--- src/rtl/poly1305_mac_sequencer.sv ---
// Poly1305 MAC sequencer.
// Holds the clamped key, accumulates message blocks through a bit-serial
// multiply, hands each product to an external mod 2^130-5 reducer, and turns
// the final accumulator into the 128-bit tag.
//
// Handshakes:
//   blk_valid/blk_ready : a block transfers on a rising edge where both are 1;
//                         blk_ready is high only while the sequencer is IDLE
//                         (and not during the first cycle after reset).
//   red_start/red_busy  : red_start is a one-cycle pulse issued only on a
//                         cycle where red_busy was low; red_value holds the
//                         product from that pulse until the next one.
//   red_done            : accepted only while waiting for a reduction.
module poly1305_mac_sequencer #(
    parameter int MUL_ITERS = 128
) (
    input  logic         clk,
    input  logic         reset_n,
    input  logic         key_load,
    input  logic [127:0] key_r,
    input  logic [127:0] key_s,
    input  logic         blk_valid,
    output logic         blk_ready,
    input  logic [127:0] blk_data,
    input  logic [4:0]   blk_len,
    input  logic         blk_last,
    output logic         red_start,
    output logic [257:0] red_value,
    input  logic         red_busy,
    input  logic         red_done,
    input  logic [129:0] red_result,
    output logic [127:0] tag,
    output logic         tag_valid,
    output logic         busy,
    output logic [2:0]   dbg_state_o
);

    typedef enum logic [2:0] {
        ST_IDLE     = 3'd0,
        ST_ADD      = 3'd1,
        ST_MUL      = 3'd2,
        ST_RED_REQ  = 3'd3,
        ST_RED_WAIT = 3'd4,
        ST_FINAL    = 3'd5,
        ST_DONE     = 3'd6
    } state_t;

    localparam logic [127:0] R_CLAMP  = 128'h0ffffffc_0ffffffc_0ffffffc_0fffffff;
    localparam logic [129:0] P1305    = 130'h3_ffff_ffff_ffff_ffff_ffff_ffff_ffff_fffb;
    localparam logic [6:0]   CNT_LAST = 7'(MUL_ITERS - 1);

    state_t         state_q;
    logic           ready_en_q;
    logic [127:0]   r_q;
    logic [127:0]   s_q;
    logic [129:0]   acc_q;
    logic [128:0]   blk_q;
    logic           last_q;
    logic [130:0]   sum_q;
    logic [257:0]   product_q;
    logic [6:0]     cnt_q;
    logic           red_start_q;
    logic [257:0]   red_value_q;
    logic [127:0]   tag_q;
    logic           tag_valid_q;

    logic [4:0]     len_eff;
    logic [128:0]   blk_val_d;
    logic [130:0]   sum_d;
    logic [257:0]   product_d;
    logic [129:0]   h_d;

    // Block value: the valid low bytes of blk_data with a 1 appended just above them.
    always_comb begin
        blk_val_d = '0;
        len_eff   = (blk_len > 5'd16) ? 5'd16 : blk_len;
        for (int i = 0; i < 16; i++) begin
            if (5'(i) < len_eff) begin
                blk_val_d[8*i +: 8] = blk_data[8*i +: 8];
            end
        end
        blk_val_d[{len_eff, 3'b000}] = 1'b1;
    end

    // Arithmetic for the ADD, MUL and FINAL steps.
    always_comb begin
        sum_d     = {1'b0, acc_q} + {2'b00, blk_q};
        product_d = product_q;
        if (r_q[cnt_q]) begin
            product_d = product_q + ({127'd0, sum_q} << cnt_q);
        end
        h_d = (acc_q >= P1305) ? (acc_q - P1305) : acc_q;
    end

    // Sequencer FSM with all datapath registers and registered outputs.
    always_ff @(posedge clk or negedge reset_n) begin
        if (!reset_n) begin
            state_q     <= ST_IDLE;
            ready_en_q  <= 1'b0;
            r_q         <= '0;
            s_q         <= '0;
            acc_q       <= '0;
            blk_q       <= '0;
            last_q      <= 1'b0;
            sum_q       <= '0;
            product_q   <= '0;
            cnt_q       <= '0;
            red_start_q <= 1'b0;
            red_value_q <= '0;
            tag_q       <= '0;
            tag_valid_q <= 1'b0;
        end else begin
            ready_en_q  <= 1'b1;
            red_start_q <= 1'b0;
            tag_valid_q <= 1'b0;
            case (state_q)
                ST_IDLE: begin
                    // A key update only lands between messages' blocks.
                    if (key_load) begin
                        r_q   <= key_r & R_CLAMP;
                        s_q   <= key_s;
                        acc_q <= '0;
                    end
                    if (blk_valid && blk_ready) begin
                        blk_q  <= blk_val_d;
                        last_q <= blk_last;
                        if (len_eff != 5'd0) begin
                            state_q <= ST_ADD;
                        end else if (blk_last) begin
                            state_q <= ST_FINAL;
                        end
                    end
                end
                ST_ADD: begin
                    sum_q     <= sum_d;
                    product_q <= '0;
                    cnt_q     <= '0;
                    state_q   <= ST_MUL;
                end
                ST_MUL: begin
                    product_q <= product_d;
                    cnt_q     <= cnt_q + 7'd1;
                    if (cnt_q == CNT_LAST) begin
                        state_q <= ST_RED_REQ;
                    end
                end
                ST_RED_REQ: begin
                    if (!red_busy) begin
                        red_value_q <= product_q;
                        red_start_q <= 1'b1;
                        state_q     <= ST_RED_WAIT;
                    end
                end
                ST_RED_WAIT: begin
                    if (red_done) begin
                        acc_q   <= red_result;
                        state_q <= last_q ? ST_FINAL : ST_IDLE;
                    end
                end
                ST_FINAL: begin
                    // Conditional subtract gives the fully reduced h, then add s mod 2^128.
                    tag_q       <= 128'(h_d + {2'b00, s_q});
                    tag_valid_q <= 1'b1;
                    state_q     <= ST_DONE;
                end
                ST_DONE: begin
                    acc_q   <= '0;
                    state_q <= ST_IDLE;
                end
                default: begin
                    state_q <= ST_IDLE;
                end
            endcase
        end
    end

    assign blk_ready   = ready_en_q && (state_q == ST_IDLE);
    assign busy        = (state_q != ST_IDLE);
    assign red_start   = red_start_q;
    assign red_value   = red_value_q;
    assign tag         = tag_q;
    assign tag_valid   = tag_valid_q;
    assign dbg_state_o = state_q;

endmodule

--- config.mk ---
export PLATFORM = ihp-sg13g2
export DESIGN_NAME = poly1305_mac_sequencer
export DESIGN_NICKNAME = d
export VERILOG_FILES = /design/src/rtl/poly1305_mac_sequencer.sv
export SDC_FILE = /design/constraint.sdc
export NUM_CORES = 2
export LEC_CHECK = 0
export BUFFER_PORTS_ARGS = -buffer_cell sg13g2_buf_2
export CAP_MARGIN = 20
export CORE_UTILIZATION = 50
export DETAILED_ROUTE_END_ITERATION = 8
export GPL_TIMING_DRIVEN = 0
export HOLD_SLACK_MARGIN = 0.05
export PLACE_DENSITY_LB_ADDON = 0.05
export SLEW_MARGIN = 30
export SYNTH_ARGS = -nofsm -noshare
export SYNTH_HDL_FRONTEND = slang
export SYNTH_SLANG_ARGS = --single-unit
--- constraint.sdc ---
create_clock -name clk -period 6 [get_ports clk]
set_clock_uncertainty 0.2 [all_clocks]
set_input_delay 0.6 -clock clk [delete_from_list [all_inputs] [get_ports clk]]
set_output_delay 0.6 -clock clk [all_outputs]
set_load 0.02 [all_outputs]
# Word-level counts from Yosys, hierarchy flattened
# Cells that the tools add are included.
# classes
n_addsub,5
order_cmp,21
n_eq_ne,14
shift,1
n_mux,39
bitwise,2
n_reduce_logical,14
# ops
op,n
$pmux 258 s2,1
$pmux 130 s3,1
$mux 130,2
$add 258x258->258,1
$mux 258,1
$shl 131x7->258,1
$add 130x129->131,1
$ge 130x130->1 const B,1
$or 128x129->129,1
$add 128x128->128,1
$mux 128,1
$mux 8,16
$sub 128x128->128 const B,1
$lt 4x5->1 const A,8
$mux 3,7
$lt 3x5->1 const A,4
$pmux 3 s6,1
$pmux 7 s2,1
$ne 2x2->1 const B,6
$lt 1x5->1 const A,2
$lt 2x5->1 const A,2
$eq 3x3->1 const B,3
$lt 8x9->1 const B,1
$ge 8x1->1 const B,1
20 further kinds,31
# word_totals
ff_bits,1282
word_cells,110

# Longest topological paths before layout
# depth
word_depth,7
depth_mapped,38
depth_no_buf,24

# Worst setup path before layout
# OpenSTA, ideal clock, no wires.
# synth_path
path_kind,reg2reg
from,register cnt_q[1]
to,register product_q[252]
setup_ps,127
arrival_ps,3919
setup_slack_ps,1753
path_stages_with_launch,37
synth_period_minus_slack_ps,4247
path_cell_list,dfrbpq_1 > buf_16 > buf_16 > buf_16 > mux2_1 > buf_2 > mux4_1 > buf_2 > mux4_1 > buf_2 > mux2_1 > nor2_1 > nor2_1 > buf_2 > xnor2_1 > or4_1 > buf_2 > or4_1 > buf_1 > or3_1 > or4_1 > a21oi_1 > nor3_1 > buf_4 > a21oi_2 > o21ai_1 > buf_2 > o21ai_1 > a21oi_2 > o21ai_1 > a21o_1 > buf_2 > a21oi_1 > nand2_1 > mux2_1 > nand3_1 > a22oi_1
# synth_via
elab_chain_cells,4
word_cells_on_any_way,8
cone_classes,add/sub: 1; eq/ne: 1; shift: 1; mux: 4; reduce/logical: 1
# synth_rtl
element,line,rtl
"start, declared",61,logic [6:0] cnt_q;
"start signal, assigned",142,cnt_q <= cnt_q + 7'd1;
$shl 131x7->258 / $bmux 1 s7 (equally long branches),"90, 89",
$add 258x258->258 / $mux 1 (equally long branches),"90, 89",
$mux 258 / $ne 2x2->1 (equally long branches),-,
$pmux 258 s2 / $reduce_and 2->1 (equally long branches),-,
"end signal, assigned",141,product_q <= product_d;
"end, declared",60,logic [257:0] product_q;
# Parallel ways exist; a longest one is shown, timed or not. The select of a mux whose other input is x is not followed.
# A chain may end at the register's enable or synchronous reset.

# Worst setup path after layout
# layout_path
from,register cnt_q[6]
to,register product_q[122]
# Same word-level chain as after synthesis.

==> run_results.csv <==
group,metric,value,unit
setup_path,cp_data_arrival_time,6.31,ns
floorplan,start_util,50.2,%
global_route,grt_pass1_wl,1190000,µm
logic_synthesis,ys_seq_elements,1282,
place,port-buffer-count,891,
worst_hold_path,min_path_cells,2,
sta,drv_slew,0,
logic_synthesis,yosys.area.top_type,"dfrbpq_1",
setup_path,r2r_cells,56,
sta,hold_violations,0,
route,dr.pass1.iters,6,
floorplan,fp.dieArea,488000,µm²
sta,fanout_violations,4,
global_route,grt_usage,22.3,%
logic_synthesis,synth_area,220000,µm²
status,status,"complete, but fails checks",
logic_synthesis,ys_seq_area_share,28.5,%
sta,rsz0062_at_grt,"true",
place,gp_congestion,0.708,
route,wirelength,894000,µm
worst_hold_path,hp-class,"flip-flop to flip-flop",
setup_path,cp.required,6.15,ns
cells_and_area,multi_input_area,132000,µm²
route,vias,146805,
power,p_leak,12600,nW
setup_path,critPathMaxFanout,8,
setup_path,cp_slowest_cell,"a221oi_1",
cells_and_area,nets,20568,
setup_path,rr_endpoint,"product_q[122]",
logic_synthesis,synth_top_cell_area_share,28.5,%
cts,htreeDepth,5,
route,wl_per_cell,44.5,µm
floorplan,pin_count,919,
logic_synthesis,synth.most_common_cell,"o21ai_1",
global_route,grt_max_degree,17,
sta,setup_viol,1,
route,drc,0,
logic_synthesis,synth_area_per_cell,13.1,µm²
status,violations,"max-fanout violations, negative setup slack",
worst_hold_path,min-delay-start,"red_value[117]",
cells_and_area,syn2layout_area_growth,18.8,%
logic_synthesis,syn_inst,16817,
place,hpwl,740000,µm
global_route,antenna_found_initial,31,
setup_path,cp_common_cell,"buf_1",
sta,hold_ws,0.0777,ns
cells_and_area,fillers,24308,
route,avgViaCountPerCell,7.32,
logic_synthesis,ys_top_cells_by_area,"dfrbpq_1 29%, o21ai_1 8.8%, nand2_1 7.0%",
sta,finalCritPeriodShare,103,%
logic_synthesis,synth_fp_nets,17343,
power,vdd_drop_max,6.86,mV
floorplan,die-height,699,µm
cells_and_area,layout-drive-gt1-share,12.5,%
cts,cts_root_buffer,"buf_16",
logic_synthesis,ys_top_cells_by_count,"2143 x o21ai_1, 2127 x nand2_1, 1815 x buf_1, 1282 x dfrbpq_1, 1094 x nor2_1",
floorplan,rows,175,
worst_hold_path,hold_path_end,"red_value[117]",
power,power.density,77.2,nW/µm²
route,ant_nets,0,
setup_path,crit_path_start_kind,"flip-flop",
setup_path,critical_path_class,"flip-flop to flip-flop",
sta,slew-limit-headroom,66.4,%
cells_and_area,fin_cells,20065,
sta,worst_pin_slew,0.841,ns
place,dp_cells,18870,
floorplan,nWellTaps,0,
setup_path,end_kind,"flip-flop",
cells_and_area,register_area,62800,µm²
cts,clock_latency,0.49,ns
global_route,grt_pass1_vias,133512,
floorplan,design.core.area,439000,µm²
sta,setup_ws,-0.162,ns
route,drt_iter0_drc,18006,
cts,numClockSinks,1282,
cts,cts_tree,"built",
logic_synthesis,synth-main-ff-cell,"dfrbpq_1",
flow_run,maxCapViolations,0,
place,place_ws,-3.85,ns
cts,cts.clk_slew.worst_paths,0.03,ns
sta,fmax,162,MHz
global_route,overflow,0,
cts,cts_made_buffers,210,
floorplan,die_width,699,µm
setup_path,cp_slowest_stage_delay,0.24,ns
logic_synthesis,ys_warn_count,1,
cells_and_area,final_cell_area,262000,µm²
sta,min_period,6.16,ns
logic_synthesis,synth_cell_types,44,
setup_path,rrSetupSlack,-0.16,ns
cts,clockBufferDepth,4,
place,placedInstanceArea,237000,µm²
sta,tns,-0.162,ns
setup_path,r2r_start,"cnt_q[6]",
[per-stage QoR]
step                power, mW  util, %
floorplan                11.7        -
global placement         12.6     52.0
detailed placement       12.0     54.0
CTS                      20.1     58.7
global route             20.5     59.6
finish                   20.2     59.6
[critical path: cells and delay by family (launching register included)]
kind	cells	cell delay, ns
buf+inv	46	4.40
simple gates	2	0.19
flops	1	0.17
compound gates	7	0.92
xor+xnor	1	0.12
[layer usage]
layer,vias up,track usage (%),wire (µm),part of all wire [%]
Metal1,64660,-,-,-
Metal2,68856,47.9,353000,39
Metal3,11342,34.3,372000,42
Metal4,1947,7.56,148000,17
Metal5,-,0.997,20900,2.3
[where the power goes]
part	total, mW	internal, mW	switching (mW)
sequential	11.6	11.6	0.0000330
combinational	0.553	0.282	0.268
clock	8.09	5.15	2.94
total	20.2	17.0	3.20
[kinds of logic after synthesis]
kind of cell | share of synthesized area (%)
buf+inv | 12.0
other cells | 0.00330
xor+xnor | 6.56
mux | 9.63
compound gates | 19.4
flops | 28.5
simple gates | 23.9
[worst max-delay path by stage]
stage	depth (start not counted)	from	slack [ns]	end
after floorplan	36	cnt_q[1]	1.75	product_q[252]
after global placement	1	reset_n	-13.30	red_value[46]
after detailed placement	33	cnt_q[6]	-3.85	product_q[98]
after CTS	40	acc_q[104]	0.002	tag[123]
after global routing	56	cnt_q[6]	-0.33	product_q[122]
final	56	cnt_q[6]	-0.16	product_q[122]
[registers in the layout (all words and copies together), names as in the netlist]
name         cells
sum_q          131
dbg_state_o      3
last_q           1
red_start        1
acc_q          130
cnt_q            7
tag            128
blk_q          129
tag_valid        1
s_q            128
red_value      258
product_q      258
ready_en_q       1
r_q            106
[cells in the final DEF, fill, tap and decap left out, types with 25 or more instances in the layout]
cell and count:
a21o_1 371, a21oi_1 924, a21oi_2 43, a221oi_1 258
a22oi_1 546, and2_1 418, and3_1 128, and4_1 54
buf_1 3074, buf_16 228, buf_2 1531, buf_4 371
buf_8 154, dfrbpq_1 1279, dlygate4sd3_1 490, inv_1 640
mux2_1 579, mux4_1 272, nand2_1 2108, nand2_2 25
nand2b_1 296, nand3_1 528, nand3b_1 145, nand4_1 199
nor2_1 1075, nor2b_1 202, nor3_1 268, nor3_2 33
nor4_1 116, nor4_2 37, o21ai_1 2143, or2_1 278
or3_1 100, or4_1 58, xnor2_1 689, xor2_1 306
[timing repair]
item | in CTS | in global routing
endpoints found under the hold margin | 488 | 2
hold buffers | 488 | 2
endpoints found under the setup margin | 384 | 250
setup buffers | 196 | 312
resized for setup | 476 | 310
pin swaps | 110 | 212
[cell type report]
cell class | instances | share of cell area (%)
Antenna cell | 23 | 0.0478
Buffer | 2599 | 8.94
Clock buffer | 212 | 3.67
Inverter | 646 | 1.35
Multi-Input combinational cell | 12265 | 50.3
Sequential cell | 1282 | 24.0
Tie cell | 1 | 0.00277
Timing Repair Buffer | 3037 | 11.7
Power figures use the tool's default switching activity.
